`src/rtl/arb_mux.sv`:
```
// arb_mux: N-channel, W-bit valid/ready selector with one registered output
// stage. Each cycle it picks one requesting channel and forwards that word
// with the channel index. It can move one word per cycle.
//
// Configuration macro: ARB_MUX_RR_EN
//   defined   -> round-robin arbitration. A pointer holds the last grant and
//                the search starts at the next index.
//   undefined -> fixed priority. The lowest-index valid channel wins.
//
// Ports:
//   clk        rising-edge clock
//   rst_n      asynchronous active-low reset
//   in_valid   [N]     per-channel word offered
//   in_data    [N*W]   channel i word at [i*W +: W]
//   in_ready   [N]     per-channel word accepted this cycle (one-hot or zero)
//   out_valid          output register holds a word
//   out_data   [W]     forwarded word
//   out_sel    [SELW]  index of the channel that supplied out_data
//   out_ready          consumer accepts the output word
module arb_mux #(
    parameter int unsigned W = 32,
    parameter int unsigned N = 4,
    localparam int unsigned SELW = (N > 1) ? $clog2(N) : 1
) (
    input  logic            clk,
    input  logic            rst_n,
    input  logic [N-1:0]    in_valid,
    input  logic [N*W-1:0]  in_data,
    output logic [N-1:0]    in_ready,
    output logic            out_valid,
    output logic [W-1:0]    out_data,
    output logic [SELW-1:0] out_sel,
    input  logic            out_ready
);

    logic            out_valid_q, out_valid_d;
    logic [W-1:0]    out_data_q,  out_data_d;
    logic [SELW-1:0] out_sel_q,   out_sel_d;

    logic            ld;
    logic            any_valid;
    logic            accept;
    logic [SELW-1:0] grant;
    logic [W-1:0]    grant_data;

`ifdef ARB_MUX_RR_EN
    logic [SELW-1:0] ptr_q, ptr_d;
`endif

    // The search starts after ptr and wraps. It is split into two scans.
    // The first scan takes the lowest valid index above ptr. If there is
    // none, the second scan wraps to the lowest valid index overall.
    always_comb begin
        logic            found_lo;
        logic [SELW-1:0] grant_lo;
`ifdef ARB_MUX_RR_EN
        logic            found_hi;
        logic [SELW-1:0] grant_hi;
        found_hi = 1'b0;
        grant_hi = '0;
`endif
        found_lo = 1'b0;
        grant_lo = '0;
        for (int unsigned i = 0; i < N; i++) begin
            if (in_valid[i] && !found_lo) begin
                grant_lo = SELW'(i);
                found_lo = 1'b1;
            end
`ifdef ARB_MUX_RR_EN
            if (in_valid[i] && (i > 32'(ptr_q)) && !found_hi) begin
                grant_hi = SELW'(i);
                found_hi = 1'b1;
            end
`endif
        end
`ifdef ARB_MUX_RR_EN
        grant = found_hi ? grant_hi : grant_lo;
`else
        grant = grant_lo;
`endif
    end

    always_comb begin
        grant_data = '0;
        for (int unsigned i = 0; i < N; i++) begin
            if (SELW'(i) == grant) begin
                grant_data = in_data[i*W +: W];
            end
        end
    end

    assign ld        = !out_valid_q || out_ready;
    assign any_valid = |in_valid;
    assign accept    = ld && any_valid;

    // in_ready is also held at zero while reset is asserted. Without that
    // term, the cleared out_valid would make ld high during reset.
    always_comb begin
        in_ready = '0;
        if (accept && rst_n) begin
            for (int unsigned i = 0; i < N; i++) begin
                in_ready[i] = (SELW'(i) == grant);
            end
        end
    end

    always_comb begin
        out_valid_d = out_valid_q;
        out_data_d  = out_data_q;
        out_sel_d   = out_sel_q;
        if (ld) begin
            out_valid_d = any_valid;
            if (any_valid) begin
                out_data_d = grant_data;
                out_sel_d  = grant;
            end
        end
    end

    always_ff @(posedge clk or negedge rst_n) begin
        if (!rst_n) begin
            out_valid_q <= 1'b0;
            out_data_q  <= '0;
            out_sel_q   <= '0;
        end else begin
            out_valid_q <= out_valid_d;
            out_data_q  <= out_data_d;
            out_sel_q   <= out_sel_d;
        end
    end

`ifdef ARB_MUX_RR_EN
    always_comb begin
        ptr_d = ptr_q;
        if (accept) begin
            ptr_d = grant;
        end
    end

    // Reset to N-1 so that the first search starts at channel 0.
    always_ff @(posedge clk or negedge rst_n) begin
        if (!rst_n) begin
            ptr_q <= SELW'(N - 1);
        end else begin
            ptr_q <= ptr_d;
        end
    end
`endif

    assign out_valid = out_valid_q;
    assign out_data  = out_data_q;
    assign out_sel   = out_sel_q;

endmodule

```
`config.mk`:
```
export PLATFORM = asap7
export DESIGN_NAME = arb_mux
export DESIGN_NICKNAME = d
export VERILOG_FILES = /design/src/rtl/arb_mux.sv
export SDC_FILE = /design/constraint.sdc
export NUM_CORES = 1
export LEC_CHECK = 0
export ABC_AREA = 0
export CAP_MARGIN = 15
export CORE_MARGIN = 1
export CORE_UTILIZATION = 60
export CORNER = BC
export DETAILED_ROUTE_END_ITERATION = 10
export DONT_BUFFER_PORTS = 1
export PLACE_DENSITY_LB_ADDON = 0.2
export SKIP_LAST_GASP = 1
export SLEW_MARGIN = 25
export SYNTH_ARGS = -nofsm -noshare
export SYNTH_HDL_FRONTEND = slang
export SYNTH_SLANG_ARGS = --single-unit
```
`constraint.sdc`:
```
# times in ps, capacitances in fF
create_clock -name clk -period 360 [get_ports clk]
set_input_delay 54 -clock clk [delete_from_list [all_inputs] [get_ports clk]]
set_output_delay 54 -clock clk [all_outputs]
set_load 2 [all_outputs]
```
`asap7_excerpts/config.mk`:
```
# From asap7/config.mk (excerpt)
# The design's config.mk overrides what is set with ?=.
export DONT_USE_CELLS          = *x1p*_ASAP7* *xp*_ASAP7*
export DONT_USE_CELLS          += SDF* ICG*
export PLACE_DENSITY ?= 0.60
export MIN_ROUTING_LAYER       ?= M2
export MIN_CLK_ROUTING_LAYER   ?= M4
export MAX_ROUTING_LAYER       ?= M7
```
`asap7_excerpts/tech.lef`:
```
# From asap7/lef/asap7_tech_1x_201209.lef (excerpt)
LAYER M1
  TYPE ROUTING ;
  DIRECTION VERTICAL ;
  PITCH 0.036 ;
  WIDTH 0.018 ;
END M1
LAYER M2
  TYPE ROUTING ;
  DIRECTION HORIZONTAL ;
  WIDTH 0.018 ;
  PITCH 0.045 0.036 ;
END M2
LAYER M3
  TYPE ROUTING ;
  DIRECTION VERTICAL ;
  PITCH 0.036 ;
  WIDTH 0.018 ;
END M3
LAYER M4
  TYPE ROUTING ;
  DIRECTION HORIZONTAL ;
  PITCH 0.048 ;
  WIDTH 0.024 ;
END M4
LAYER M5
  TYPE ROUTING ;
  DIRECTION VERTICAL ;
  PITCH 0.048 ;
  WIDTH 0.024 ;
END M5
LAYER M6
  TYPE ROUTING ;
  DIRECTION HORIZONTAL ;
  PITCH 0.064 ;
  WIDTH 0.032 ;
END M6
LAYER M7
  TYPE ROUTING ;
  DIRECTION VERTICAL ;
  PITCH 0.064 ;
  WIDTH 0.032 ;
  TYPE ROUTING ;
  DIRECTION VERTICAL ;
END M7
# From asap7/lef/asap7sc7p5t_28_R_1x_220121a.lef (excerpt)
SITE asap7sc7p5t
  CLASS CORE ;
  SIZE 0.054 BY 0.270 ;
END asap7sc7p5t
```
`asap7_excerpts/setRC.tcl`:
```
# From asap7/setRC.tcl (excerpt)
# kohm/um and fF/um, for estimates until the routed wires are extracted.
set_layer_rc -layer M2 -resistance 4.62311E-02 -capacitance 1.84542E-01
set_layer_rc -layer M3 -resistance 3.63251E-02 -capacitance 1.53955E-01
set_layer_rc -layer M4 -resistance 2.03083E-02 -capacitance 1.89434E-01
set_layer_rc -layer M5 -resistance 1.93005E-02 -capacitance 1.71593E-01
set_layer_rc -layer M6 -resistance 1.18619E-02 -capacitance 1.76146E-01
set_layer_rc -layer M7 -resistance 1.25311E-02 -capacitance 1.47030E-01
set_wire_rc -signal -resistance 3.23151E-02 -capacitance 1.73323E-01
set_wire_rc -clock -resistance 5.13971E-02 -capacitance 1.44549E-01
```
`asap7_excerpts/cells.lib`:
```
/* Excerpt of the cell library that the flow read, with its values unchanged. Cells: for some kinds
   of gate, the type with the most total area after synthesis of the first run. Some cells of the
   worst setup path after layout of the first run are included. Some of that path's arcs have their
   delay table, with only the index points near the path's slews and loads. All files have the units
   and conditions of the first. Everything else is left out. */
/* asap7/lib/NLDM/asap7sc7p5t_AO_RVT_FF_nldm_211120.lib.gz */
library (asap7sc7p5t_AO_RVT_FF_nldm_211120) {
  delay_model : table_lookup;
  capacitive_load_unit (1,ff);
  leakage_power_unit : "1pW";
  time_unit : "1ps";
  voltage_unit : "1V";
  nom_temperature : 0;
  nom_voltage : 0.77;
  operating_conditions (PVT_0P77V_0C) {
    process : 1;
    temperature : 0;
    voltage : 0.77;
  }
  cell (AO221x1_ASAP7_75t_R) {
    area : 0.1458;
    leakage_power () {
      value : 77.6341;
    }
    pin (Y) {
      direction : output;
      function : "(A1 * A2) + (B1 * B2) + (C)";
    }
    pin (A1) {
      direction : input;
      capacitance : 0.524398;
      rise_capacitance : 0.51688;
      fall_capacitance : 0.524398;
    }
    pin (A2) {
      direction : input;
      capacitance : 0.490212;
      rise_capacitance : 0.487368;
      fall_capacitance : 0.490212;
    }
    pin (B1) {
      direction : input;
      capacitance : 0.570435;
      rise_capacitance : 0.570421;
      fall_capacitance : 0.570435;
    }
    pin (B2) {
      direction : input;
      capacitance : 0.537586;
      rise_capacitance : 0.537586;
      fall_capacitance : 0.532511;
    }
    pin (C) {
      direction : input;
      capacitance : 0.534412;
      rise_capacitance : 0.526688;
      fall_capacitance : 0.534412;
    }
  }
}
/* asap7/lib/NLDM/asap7sc7p5t_INVBUF_RVT_FF_nldm_220122.lib.gz */
library (asap7sc7p5t_INVBUF_RVT_FF_nldm_211120) {
  lu_table_template (delay_template_7x7_x1) {
    variable_1 : input_net_transition;
    variable_2 : total_output_net_capacitance;
  }
  cell (BUFx3_ASAP7_75t_R) {
    area : 0.08748;
    pin (Y) {
      direction : output;
      function : "A";
      timing () {
        related_pin : "A";
        timing_sense : positive_unate;
        timing_type : combinational;
        cell_rise (delay_template_7x7_x1) {
          index_1 ("5, 10, 20");
          index_2 ("23.04, 46.08");
          values ( \
            "31.7658, 52.1587", \
            "33.2555, 53.6453", \
            "35.9459, 56.3511" \
          );
        }
      }
    }
    pin (A) {
      direction : input;
      capacitance : 0.693513;
      rise_capacitance : 0.693366;
      fall_capacitance : 0.693513;
    }
  }
  cell (INVx1_ASAP7_75t_R) {
    area : 0.04374;
    leakage_power () {
      value : 32.6162;
    }
    pin (Y) {
      direction : output;
      function : "!A";
      timing () {
        related_pin : "A";
        timing_sense : negative_unate;
        timing_type : combinational;
        cell_rise (delay_template_7x7_x1) {
          index_1 ("5, 10, 20");
          index_2 ("0.72, 1.44, 2.88");
          values ( \
            "5.14806, 7.10554, 10.9386", \
            "6.61307, 8.77241, 12.5882", \
            "8.68634, 11.5546, 16.0743" \
          );
        }
      }
    }
    pin (A) {
      direction : input;
      capacitance : 0.683716;
      rise_capacitance : 0.683678;
      fall_capacitance : 0.683716;
    }
  }
}
/* asap7/lib/NLDM/asap7sc7p5t_OA_RVT_FF_nldm_211120.lib.gz */
library (asap7sc7p5t_OA_RVT_FF_nldm_211120) {
  cell (OA22x2_ASAP7_75t_R) {
    area : 0.1458;
    leakage_power () {
      value : 128.565;
    }
    pin (Y) {
      direction : output;
      function : "(A1 * B1) + (A1 * B2) + (A2 * B1) + (A2 * B2)";
    }
    pin (A1) {
      direction : input;
      capacitance : 0.610814;
      rise_capacitance : 0.603169;
      fall_capacitance : 0.610814;
    }
    pin (A2) {
      direction : input;
      capacitance : 0.649591;
      rise_capacitance : 0.649288;
      fall_capacitance : 0.649591;
    }
    pin (B1) {
      direction : input;
      capacitance : 0.563203;
      rise_capacitance : 0.563203;
      fall_capacitance : 0.562858;
    }
    pin (B2) {
      direction : input;
      capacitance : 0.618206;
      rise_capacitance : 0.618206;
      fall_capacitance : 0.611621;
    }
  }
}
/* asap7/lib/NLDM/asap7sc7p5t_SIMPLE_RVT_FF_nldm_211120.lib.gz */
library (asap7sc7p5t_SIMPLE_RVT_FF_nldm_250407) {
  lu_table_template (delay_template_7x7) {
    variable_1 : input_net_transition;
    variable_2 : total_output_net_capacitance;
  }
  cell (AND3x1_ASAP7_75t_R) {
    area : 0.08748;
    cell_leakage_power : 64.4823;
    leakage_power () {
      value : 64.4823;
    }
    pin (Y) {
      direction : output;
      function : "(A * B * C)";
      timing () {
        related_pin : "C";
        timing_sense : positive_unate;
        timing_type : combinational;
        cell_fall (delay_template_7x7) {
          index_1 ("80, 160, 320");
          index_2 ("1.44, 2.88, 5.76");
          values ( \
            "27.711, 31.4229, 38.2771", \
            "35.5966, 39.5165, 46.4319", \
            "46.9954, 51.2825, 58.402" \
          );
        }
      }
    }
    pin (A) {
      direction : input;
      capacitance : 0.653322;
      rise_capacitance : 0.652422;
      fall_capacitance : 0.653322;
    }
    pin (B) {
      direction : input;
      capacitance : 0.612447;
      rise_capacitance : 0.612447;
      fall_capacitance : 0.601276;
    }
    pin (C) {
      direction : input;
      capacitance : 0.645417;
      rise_capacitance : 0.645417;
      fall_capacitance : 0.633478;
    }
  }
  cell (NOR2x1_ASAP7_75t_R) {
    area : 0.08748;
    pin (Y) {
      direction : output;
      function : "(!A * !B)";
      timing () {
        related_pin : "A";
        timing_sense : negative_unate;
        timing_type : combinational;
        cell_fall (delay_template_7x7) {
          index_1 ("40, 80, 160");
          index_2 ("11.52, 23.04");
          values ( \
            "43.6113, 70.3589", \
            "55.9191, 83.3349", \
            "73.4674, 107.691" \
          );
        }
      }
    }
    pin (A) {
      direction : input;
      capacitance : 1.08944;
      rise_capacitance : 1.05275;
      fall_capacitance : 1.08944;
    }
    pin (B) {
      direction : input;
      capacitance : 1.10419;
      rise_capacitance : 1.10419;
      fall_capacitance : 1.10223;
    }
  }
}
/* asap7/lib/NLDM/asap7sc7p5t_SEQ_RVT_FF_nldm_220123.lib */
library (asap7sc7p5t_SEQ_RVT_FF_nldm_220123) {
  cell (DFFASRHQNx1_ASAP7_75t_R) {
    area : 0.37908;
    leakage_power () {
      value : 190.671;
    }
    pin (QN) {
      direction : output;
      function : "IQN";
    }
    pin (CLK) {
      direction : input;
      capacitance : 0.503152;
      rise_capacitance : 0.503152;
      fall_capacitance : 0.502958;
    }
    pin (D) {
      direction : input;
      capacitance : 0.623429;
      rise_capacitance : 0.623429;
      fall_capacitance : 0.620511;
    }
    pin (RESETN) {
      direction : input;
      capacitance : 0.802909;
      rise_capacitance : 0.802909;
      fall_capacitance : 0.800303;
    }
    pin (SETN) {
      direction : input;
      capacitance : 1.16446;
      rise_capacitance : 1.16211;
      fall_capacitance : 1.16446;
    }
    ff (IQN,IQNN) {
      clear : "!SETN";
      clocked_on : "CLK";
      next_state : "!D";
      preset : "!RESETN";
    }
  }
}
```
Use of the excerpt's cells after synthesis of the first run
{"cell": "DFFASRHQNx1", "count": 35, "total_area_um2": 13.268}
{"cell": "AO221x1", "count": 64, "total_area_um2": 9.331}
{"cell": "OA22x2", "count": 32, "total_area_um2": 4.666}
{"cell": "AND3x1", "count": 34, "total_area_um2": 2.974}
{"cell": "INVx1", "count": 37, "total_area_um2": 1.618}
{"cell": "BUFx3", "count": 4, "total_area_um2": 0.350}
{"cell": "NOR2x1", "count": 2, "total_area_um2": 0.175}
{"cell": "other types (14)", "count": 70, "total_area_um2": 6.415}
{"cell": "total", "count": 278, "total_area_um2": 38.797}

Slew, load and delay along the final worst setup path of the first run
Extracted parasitics: loads include the wires, and delays are computed at the effective capacitance, not at the whole load.
{"block": "layout_path_start", "path_kind": "input-to-output", "port_arrival_ps": 54.0}
{"cell": "INVx1", "arc": "A->Y", "edges": "fall->rise", "input_wire_delay_ps": 0.1, "in_slew_ps": 0.5, "load_fF": 0.71, "cell_delay_ps": 3.8}
{"cell": "BUFx3", "arc": "A->Y", "edges": "rise->rise", "input_wire_delay_ps": 0.0, "in_slew_ps": 5.1, "load_fF": 24.18, "cell_delay_ps": 24.7}
{"cell": "NOR2x1", "arc": "A->Y", "edges": "rise->fall", "input_wire_delay_ps": 13.3, "in_slew_ps": 69.4, "load_fF": 22.51, "cell_delay_ps": 76.5}
{"cell": "AND3x1", "arc": "C->Y", "edges": "fall->fall", "input_wire_delay_ps": 4.4, "in_slew_ps": 129.6, "load_fF": 2.16, "cell_delay_ps": 34.4}
{"block": "layout_capture", "arrival_time_ps": 211.6, "t_required_ps": 306.0, "setup_slack_ps": 94.4}

==> metrics.md, run 1 <==
| Metric | Value |
|---|---|
| Status | `completed` |
| Largest net degree at the start of global routing | `38` |
| Dpl hpwl | `a little under 700 um` |
| F_max | `between 3000 and 4000 MHz` |
| Port bufs | `0` |
| Worst EP required | `306 ps` |
| Power per standard cell area | `8320 nW/um2` |
| Max-capacitance violation count | `0` |
| Fin. Hold Viols | `0` |
| Total core area | `around 63 um2` |
| First-pass GRT wire length | `1390 um` |
| Sw Ratio | `33.3%` |
| Worst-case clock skew | `2.82 ps` |
| CP startpoint | `in_valid[1]` |
| WP data arrival | `212 ps` |
| Post-Syn Instances | `278` |
| Initial core utilization | `62.0%` |
| Area grow syn2layout | `3.61%` |
| Final GP Congestion | `approximately 0.55` |
| Io pins | `174` |
| Mapped cell area | `between 30 and 40 um2` |
| CTS root buf | `BUFx2` |
| Register area share after synthesis | `34.2%` |
| Hold_ws | `28.0 ps` |
| Leading cell types in the layout, fill and taps excluded | `AO221x1, INVx1, DFFASRHQNx1, TIEHIx1, AND3x1` |
| Commonest non-fill, non-tap cell in the layout | `AO221x1` |
| H-tree Lvls | `2` |
| DRT iter0 DRCs | `162` |
| Synthesized flop and latch total | `35` |
| Nets@finish | `428` |
| Combinational share of power | `between 30% and 40%` |
| Via count | `3079` |
| Pins Over Slew Limit | `0` |
| Total GRT Usage | `10.9%` |
| Clk slew on worst S/H paths | `22 ps` |
| Pre-Repair DR Iteration Count | `5` |
| Crit share post-route | `73.8%` |
| Rows | `29` |
| DIE WIDTH | `10.0 um` |
| Residual DRC count | `0` |
| Post-route ant nets | `0` |
| Netlist cell types | `21` |
| TNS Setup | `0 ps` |
| Worst Tran Pin Value | `143 ps` |
| Period minus WS final | `between 200 and 300 ps` |
| R2R Path Start | `out_valid$_DFFE_PN0P_` |
| Total CTS buffers | `5` |
| Ys Warns | `1` |
| Die area | `101 um2` |
| Post-synth ARST share | `100%` |
| Antenna cells | `0` |
| Fillcell total | `307` |
| Post-Syn Area per Cell | `0.140 um2` |
| Total grt overflow | `0` |
| # setup viols final | `0` |
| Top_reg_cell synth | `DFFASRHQNx1` |
| Hold Path Origin | `in_valid[1]` |
| P_leak | `17.0 nW` |
| Vias per cell | `8.80` |
| CTS tree | `done` |
| Clk sinks | `35` |
| Share of cells above drive strength 1 | `27.4%` |
| Clock power frac | `20.0%` |
| Slew HR | `55.3%` |
| RSZ-0062 raised after global routing | `no` |
| Largest fanout on the critical path | `34` |
| Seq pwr share | `47.1%` |
| Worst hold path class | `input pin to flop` |
| DR WL/cell | `2.71 um` |
| Die Y | `between 10 and 15 um` |
| Max Root-Sink Buffers | `2` |
| Power Internal | `0.223 mW` |
| WL final | `950 um` |
| Switch Pwr | `0.111 mW` |
| Crit. End Element | `output pin` |
| Critical Path Source Type | `input pin` |
| Vias in the first global route | `between 2000 and 3000` |
| Worst-skew pair later-pin latency | `around 37 ps` |
| WS Path Type | `input pin to output pin` |
| Post-cts resize count | `0` |
| Worst vdd ir | `0.00203 V` |
## logic make-up after synthesis
kind of cell    after synthesis  synth area share [%]
compound gates              102                  37.8
simple gates                 74                  17.4
buf+inv                      66                  10.5
flops                        35                  34.2
other cells                   1                 0.113
## power groups by stage
stage	Sequential, mW	Clock (mW)	Combinational [mW]
detailed placement	0.161	0	0.107
finish	0.157	0.0671	0.110
floorplan	0.161	0	0.108
global route	0.158	0.0724	0.115
global placement	0.161	0	0.106
CTS	0.158	0.0675	0.110
## through the flow
step           utilization (%)  power (mW)  cells  setup WS (ps)  cell area, um2
2_1_floorplan                -       0.269    312            158            40.3
3_3_place_gp              63.4       0.267    343            104            39.7
3_5_place_dp              63.4       0.268    343            106            39.7
4_1_cts                   64.2       0.335    350            106            40.2
5_1_grt                   64.2       0.345    350           94.5            40.2
6_report                  64.2       0.334    350           94.4            40.2
## critical path, cell delays in order
cell	delay [ps]
INVx1	4
BUFx3	25
NOR2x1	77
AND3x1	34
## layer usage
metal | vias to the layer above | routed length (um) | GRT usage (%)
M3 | 428 | 367 | 18.9
M4 | 116 | 205 | 6.12
M5 | 0 | 124 | 7.66
M1 | 1063 | - | -
M2 | 1472 | 252 | 21.9
M6 | 0 | 0 | 0
M7 | - | 0 | 0
## layout make-up
type	count	area (um2)	share of cell area (%)
tie cells	35	1.53	3.81
flip-flops and latches	35	13.3	33.0
clock buffers	6	0.437	1.09
repair buffers	3	0.248	0.617
inverters	37	1.62	4.03
multi-input cells	176	21.4	53.2
well taps	58	1.69	4.21
## timing repair
| item | 4_1_cts | 5_1_grt |
|---|---|---|
| setup buffers | 0 | 0 |
| hold buffers | 1 | 0 |
| hold endpoints to repair | 35 | 0 |
## state kept, by name (all words and copies together) (netlist names)
register / count
out_data: 32
out_sel: 2
out_valid: 1
## synth_stat cells, types with 2 or more instances
cell type | number | share of area (%)
NOR2x2 | 2 | 0.75
BUFx3 | 4 | 0.90
DFFASRHQNx1 | 35 | 34
OA21x2 | 2 | 0.53
BUFx2 | 21 | 3.9
BUFx6f | 4 | 1.5
NOR2x1 | 2 | 0.45
AND3x1 | 34 | 7.7
INVx1 | 37 | 4.2
AND2x2 | 32 | 7.2
AO221x1 | 64 | 24
OA22x2 | 32 | 12
## final timing paths
| path | slack [ps] | cells after the start | endpoint |
|---|---|---|---|
| worst max-delay path | 94 | 4 | in_ready[1] |
| worst min-delay path | 28 | 1 | out_valid$_DFFE_PN0P_ |
| worst max register to register | 177 | 4 | out_data[21]$_DFFE_PN0P_ |
| worst min register to register | 48 | 2 | out_sel[1]$_DFFE_PN0P_ |
| max in group asynchronous | 303 | 1 | out_data[28]$_DFFE_PN0P_ |
| min in group asynchronous | 32 | 1 | out_data[7]$_DFFE_PN0P_ |
(Power assumes the default switching activity.)
==> run 2: changes to the inputs <==
==> constraint.sdc (replaced) <==
# times in ps, capacitances in fF
create_clock -name clk -period 250 [get_ports clk]
set_input_delay 37.5 -clock clk [delete_from_list [all_inputs] [get_ports clk]]
set_output_delay 37.5 -clock clk [all_outputs]
set_load 2 [all_outputs]
==> run 2 against run 1 <==
Flip-flop and latch count unchanged. Clock skew about the same. Clock power increased by 43%. Global-route usage grew 0.28 points. Critical path depth down 1. Total power is 44% higher.
==> metrics.md, run 2 (same netlist as run 1, synthesis figures left out) <==
| Metric | Value |
|---|---|
| Fin. Hold Viols | `0 (unchanged)` |
| CP max-delay cell | `DFFASRHQNx1 (was NOR2x1)` |
| Setup WS pre-CTS | `66.7 ps (was 106 ps)` |
| Max-capacitance violation count | `0 (unchanged)` |
| DIE WIDTH | `10.0 um (unchanged)` |
| Period minus WS final | `227 ps` |
| Initial core utilization | `62.0% (unchanged)` |
| M4 routed WL | `175 um (was 205 um)` |
| Buffers & Inverters on Critical Path | `0 (was 2)` |
| Combinational share of power | `33.1% (was 32.9%)` |
| Setup Fix Bufs, Post-CTS | `0 (unchanged)` |
| Worst hold path class | `input pin to flop (unchanged)` |
| Post-Layout Cell Count | `353 (was 350)` |
| Final GP Congestion | `0.557 (was 0.553)` |
| Power Internal | `0.323 mW (was 0.223 mW)` |
| Total CTS buffers | `5 (unchanged)` |
| Rows | `29 (unchanged)` |
| Pre-Repair DR Iteration Count | `4 (was 5)` |
| Crit. End Element | `output pin (unchanged)` |
| Hold_ws | `11.9 ps (was 28.0 ps)` |
| F_max | `4410 MHz` |
| P_leak | `17.2 nW (was 17.0 nW)` |
| Worst-skew pair later-pin latency | `37 ps (about the same)` |
| Total grt overflow | `0 (unchanged)` |
| Largest net degree at the start of global routing | `37 (was 38)` |
| Power per standard cell area | `11900 nW/um2 (was 8320 nW/um2)` |
| DR WL/cell | `2.72 um (was 2.71 um)` |
| Vias in the first global route | `2957 (was 2896)` |
| Clock power frac | `19.9% (was 20.0%)` |
| Post-route ant nets | `0 (unchanged)` |
| Clk slew on worst S/H paths | `22 ps (about the same)` |
| Max Root-Sink Buffers | `2 (unchanged)` |
| Nets@finish | `431 (was 428)` |
| Post-DP Area | `40.0 um2 (was 39.7 um2)` |
| WP data arrival | `189 ps (was 212 ps)` |
| Sw Ratio | `33.2% (was 33.3%)` |
| Worst vdd ir | `0.00280 V (was 0.00203 V)` |
| Via count | `3116 (was 3079)` |
| Status | `completed (unchanged)` |
| Worst EP required | `213 ps (was 306 ps)` |
| Final Worst Setup Slack | `23.2 ps (was 94.4 ps)` |
| Critical Path Source Type | `flop (was input pin)` |
| Seq pwr share | `46.9% (was 47.1%)` |
| Pins Over Slew Limit | `0 (unchanged)` |
| Clk sinks | `35 (unchanged)` |
| WL final | `960 um (was 950 um)` |
| # setup viols final | `0 (unchanged)` |
| Dpl hpwl | `705 um (was 684 um)` |
| Critical Path Max Stage Delay | `49 ps (was 77 ps)` |
| Dpl cells | `346 (was 343)` |
| DRT iter0 DRCs | `187 (was 162)` |
| Switch Pwr | `0.160 mW (was 0.111 mW)` |
| DR WL M3 | `384 um (was 367 um)` |
| CTS tree | `done (unchanged)` |
| Largest fanout on the critical path | `15 (was 34)` |
| Vias per cell | `8.83 (was 8.80)` |
| Antenna cells | `0 (unchanged)` |
| Share of cells above drive strength 1 | `28.1% (was 27.4%)` |
| Crit path max-delay family | `simple AND/OR/NAND/NOR gates (unchanged)` |
| Die area | `101 um2 (unchanged)` |
| H-tree Lvls | `2 (unchanged)` |
| Slew HR | `62.4% (was 55.3%)` |
| First-pass GRT wire length | `1440 um (was 1390 um)` |
| CP Cell Sequence | `NOR2x1 > AOI21x1 > AND4x1 (was INVx1 > BUFx3 > NOR2x1 > AND3x1)` |
| Residual DRC count | `0 (unchanged)` |
| RSZ-0062 raised after global routing | `no (unchanged)` |
| Worst Tran Pin Value | `120 ps (was 143 ps)` |
| CTS root buf | `BUFx2 (unchanged)` |
| Finished Cell Area | `40.5 um2 (was 40.2 um2)` |
| Max reg flops | `32 (unchanged)` |
| Commonest non-fill, non-tap cell in the layout | `AO221x1 (unchanged)` |
| Leading cell types in the layout, fill and taps excluded | `AO221x1, INVx1, DFFASRHQNx1, TIEHIx1, AND3x1 (unchanged)` |
| Io pins | `174 (unchanged)` |
| Port bufs | `0 (unchanged)` |
| Area grow syn2layout | `4.44% (was 3.61%)` |
| Post-cts resize count | `0 (unchanged)` |
| Die Y | `10.0 um (unchanged)` |
| Total core area | `62.6 um2 (unchanged)` |
| CTS Hold Bufs | `1 (unchanged)` |
| Worst-case clock skew | `2.82 ps (about the same)` |
| Crit share post-route | `between 90 and 100%` |
| DRT M2 WL | `279 um (was 252 um)` |
| Total GRT Usage | `11.2% (was 10.9%)` |
| TNS Setup | `0 ps (unchanged)` |
| WS Path Type | `flop to output pin (was input pin to output pin)` |
==> run 2: worst reg2reg max path, delay by kind of cell (launching register included) <==
| family | cells | stage delay, ps |
|---|---|---|
| compound gates | 2 | 70 |
| flops | 1 | 49 |
| buf+inv | 1 | 32 |
| simple gates | 1 | 23 |
==> run 2: layout make-up <==
| type | count | area, um2 |
|---|---|---|
| tap | 58 | 1.69 |
| timing repair buffer | 6 | 0.569 |
| inverter | 37 | 1.62 |
| sequential | 35 | 13.3 |
| tie | 35 | 1.53 |
| multi-input combinational | 176 | 21.4 |
| fill | 356 | 22.1 |
| clock buffer | 6 | 0.437 |
==> run 2: power groups by stage <==
stage	Combinational (mW)	Sequential, mW	Clock [mW]
floorplan	0.156	0.231	0
global placement	0.155	0.232	0
detailed placement	0.156	0.232	0
CTS	0.161	0.227	0.0974
global route	0.168	0.228	0.103
finish	0.160	0.227	0.0962
==> run 2: stage by stage <==
stage / total power [mW] / util (%)
floorplan: 0.387 / -
global placement: 0.387 / 63.9
detailed placement: 0.388 / 63.9
CTS: 0.485 / 64.7
global route: 0.498 / 64.7
finish: 0.483 / 64.7
==> run 2: layer usage <==
layer,vias up,part of all wire (%),global-route usage [%]
M7,-,0,0
M6,0,0,0
M5,0,13,7.32
M4,110,18,6.41
M3,364,40,19.6
M2,1573,29,22.5
M1,1069,-,-
==> run 2: path summary, 6_finish.rpt <==
check,start,end,slack (ps),depth (start not counted)
worst max-delay path,out_valid$_DFFE_PN0P_,in_ready[2],23,3
worst min-delay path,in_valid[1],out_valid$_DFFE_PN0P_,12,1
worst max register to register,out_valid$_DFFE_PN0P_,out_data[21]$_DFFE_PN0P_,62,4
worst min register to register,out_sel[1]$_DFFE_PN0P_,out_sel[1]$_DFFE_PN0P_,49,2
max in group asynchronous,rst_n,out_data[21]$_DFFE_PN0P_,207,1
min in group asynchronous,rst_n,out_data[6]$_DFFE_PN0P_,14,1
==> run 3: changes to the inputs <==
==> constraint.sdc (replaced) <==
# times in ps, capacitances in fF
create_clock -name clk -period 260 [get_ports clk]
set_input_delay 39 -clock clk [delete_from_list [all_inputs] [get_ports clk]]
set_output_delay 39 -clock clk [all_outputs]
set_load 2 [all_outputs]
==> run 3 against run 2 <==
Hold slack improved by 0.13 ps. Largest power group unchanged. Critical path depth did not move. Non-clock buffer count did not move. Critical endpoint unchanged. Critical path type unchanged.
==> metrics.md, run 3 (same netlist as run 1, synthesis figures left out) <==
| Metric | Value |
|---|---|
| Status | `completed (unchanged)` |
| Die area | `101 um2 (unchanged)` |
| CP Cell Sequence | `NOR2x1 > AOI21x1 > AND4x1 (unchanged)` |
| Initial core utilization | `62.0% (unchanged)` |
| Max reg flops | `32 (unchanged)` |
| CTS tree | `done (unchanged)` |
| Post-DP Area | `39.9 um2 (was 40.0 um2)` |
| DRT iter0 DRCs | `164 (was 187)` |
| CP max-delay cell | `DFFASRHQNx1 (unchanged)` |
| Final GP Congestion | `0.558 (was 0.557)` |
| Total GRT Usage | `11.2% (about the same)` |
| Die Y | `10.0 um (unchanged)` |
| Largest net degree at the start of global routing | `37 (unchanged)` |
| Vias in the first global route | `2926 (was 2957)` |
| H-tree Lvls | `2 (unchanged)` |
| Nets@finish | `431 (unchanged)` |
| Total grt overflow | `0 (unchanged)` |
| Critical Path Max Stage Delay | `50 ps (was 49 ps)` |
| Worst Tran Pin Value | `124 ps (was 120 ps)` |
| WP data arrival | `191 ps (was 189 ps)` |
| Slew HR | `61.3% (was 62.4%)` |
| Worst-skew pair later-pin latency | `38 ps (was 37 ps)` |
| Worst-case clock skew | `3.43 ps (was 2.82 ps)` |
| Rows | `29 (unchanged)` |
| Clk sinks | `35 (unchanged)` |
| Power, Total | `0.499 mW (was 0.483 mW)` |
| Fin. Hold Viols | `0 (unchanged)` |
| Largest fanout on the critical path | `15 (unchanged)` |
| Vias per cell | `8.89 (was 8.83)` |
| Residual DRC count | `0 (unchanged)` |
| WS Path Type | `flop to output pin (unchanged)` |
| Worst hold path class | `input pin to async pin (was input pin to flop)` |
| Fillcell total | `349 (was 356)` |
| # setup viols final | `0 (unchanged)` |
| Period minus WS final | `between 200 and 250 ps` |
| Max Root-Sink Buffers | `2 (unchanged)` |
| Total core area | `62.6 um2 (unchanged)` |
| Area grow syn2layout | `5.07% (was 4.44%)` |
| RSZ-0062 raised after global routing | `no (unchanged)` |
| P_leak | `17.4 nW (was 17.2 nW)` |
| Register Area | `13.3 um2 (unchanged)` |
| Critical Path Source Type | `flop (unchanged)` |
| Antenna cells | `0 (unchanged)` |
| Setup WS pre-CTS | `67.8 ps (was 66.7 ps)` |
| Dpl hpwl | `711 um (was 705 um)` |
| Crit. End Element | `output pin (unchanged)` |
| F_max | `4360 MHz` |
| Final Worst Setup Slack | `30.4 ps (was 23.2 ps)` |
| M4 routed WL | `206 um (was 175 um)` |
| Clk slew on worst S/H paths | `24 ps (was 22 ps)` |
| Max-capacitance violation count | `0 (unchanged)` |
| Pre-Repair DR Iteration Count | `5 (was 4)` |
| DR WL M3 | `374 um (was 384 um)` |
| Buffers & Inverters on Critical Path | `0 (unchanged)` |
| Setup Fix Bufs, Post-CTS | `0 (unchanged)` |
| Total CTS buffers | `5 (unchanged)` |
| DR WL/cell | `2.72 um (about the same)` |
| Port bufs | `0 (unchanged)` |
| Worst vdd ir | `0.00279 V (was 0.00280 V)` |
| Commonest non-fill, non-tap cell in the layout | `AO221x1 (unchanged)` |
| WL final | `965 um (was 960 um)` |
| Multi-input gate area | `21.4 um2 (unchanged)` |
| Power per standard cell area | `12200 nW/um2 (was 11900 nW/um2)` |
| First-pass GRT wire length | `1410 um (was 1440 um)` |
| Via count | `3155 (was 3116)` |
| Leading cell types in the layout, fill and taps excluded | `AO221x1, INVx1, DFFASRHQNx1, TIEHIx1, AND3x1 (unchanged)` |
| Share of cells above drive strength 1 | `28.6% (was 28.1%)` |
| Pins Over Slew Limit | `0 (unchanged)` |
| Crit share post-route | `approximately nine tenths` |
| CTS root buf | `BUFx2 (unchanged)` |
| DRT M2 WL | `253 um (was 279 um)` |
| DIE WIDTH | `10.0 um (unchanged)` |
| Io pins | `174 (unchanged)` |
| Finished Cell Area | `40.8 um2 (was 40.5 um2)` |
| Crit path max-delay family | `simple AND/OR/NAND/NOR gates (unchanged)` |
| Post-route ant nets | `0 (unchanged)` |
| TNS Setup | `0 ps (unchanged)` |
| Worst EP required | `221 ps (was 213 ps)` |
run 3: stage by stage:
stage | instances | util [%] | hold WS, ps
after global placement | 346 | 63.8 | 22.8
after CTS | 355 | 65.1 | 11.4
after global routing | 355 | 65.1 | 9.26
after floorplan | 312 | - | 22.1
final | 355 | 65.1 | 12.0
after detailed placement | 346 | 63.8 | 22.7
run 3: cell type report:
| class | instances | share of cell area [%] |
|---|---|---|
| Clock buffer | 8 | 1.82 |
| Inverter | 37 | 3.97 |
| Multi-Input combinational cell | 176 | 52.5 |
| Sequential cell | 35 | 32.5 |
| Tap cell | 58 | 4.15 |
| Tie cell | 35 | 3.76 |
| Timing Repair Buffer | 6 | 1.25 |
run 3: final timing paths:
kind / slack, ps / endpoint / cells after the start / start
worst max-delay path: 30 / in_ready[2] / 3 / out_valid$_DFFE_PN0P_
worst min-delay path: 12 / out_data[7]$_DFFE_PN0P_ / 1 / rst_n
worst max register to register: 59 / out_data[5]$_DFFE_PN0P_ / 4 / out_valid$_DFFE_PN0P_
worst min register to register: 51 / out_sel[1]$_DFFE_PN0P_ / 2 / out_sel[1]$_DFFE_PN0P_
max in group asynchronous: 215 / out_data[28]$_DFFE_PN0P_ / 1 / rst_n
min in group clk: 12 / out_valid$_DFFE_PN0P_ / 1 / in_valid[1]
run 3: power by group:
| group | switching, mW | leakage, nW | internal (mW) |
|---|---|---|---|
| clock | 0.0652 | 0.533 | 0.0615 |
| combinational | 0.0845 | 12.7 | 0.0693 |
| sequential | 0.00864 | 4.24 | 0.209 |
| total | 0.158 | 17.4 | 0.340 |
run 3: metal layers:
metal,vias up,share of wire (%),track usage (%)
M1,1071,-,-
M2,1527,26,22.6
M3,435,39,19.2
M4,122,21,6.04
M5,0,14,7.91
M6,0,0,0
M7,-,0,0
run 3: what timing repair did:
action,CTS,global route
gates resized for setup,0,0
hold endpoints to repair,35,0
hold buffers,1,0
setup endpoints to repair,0,0
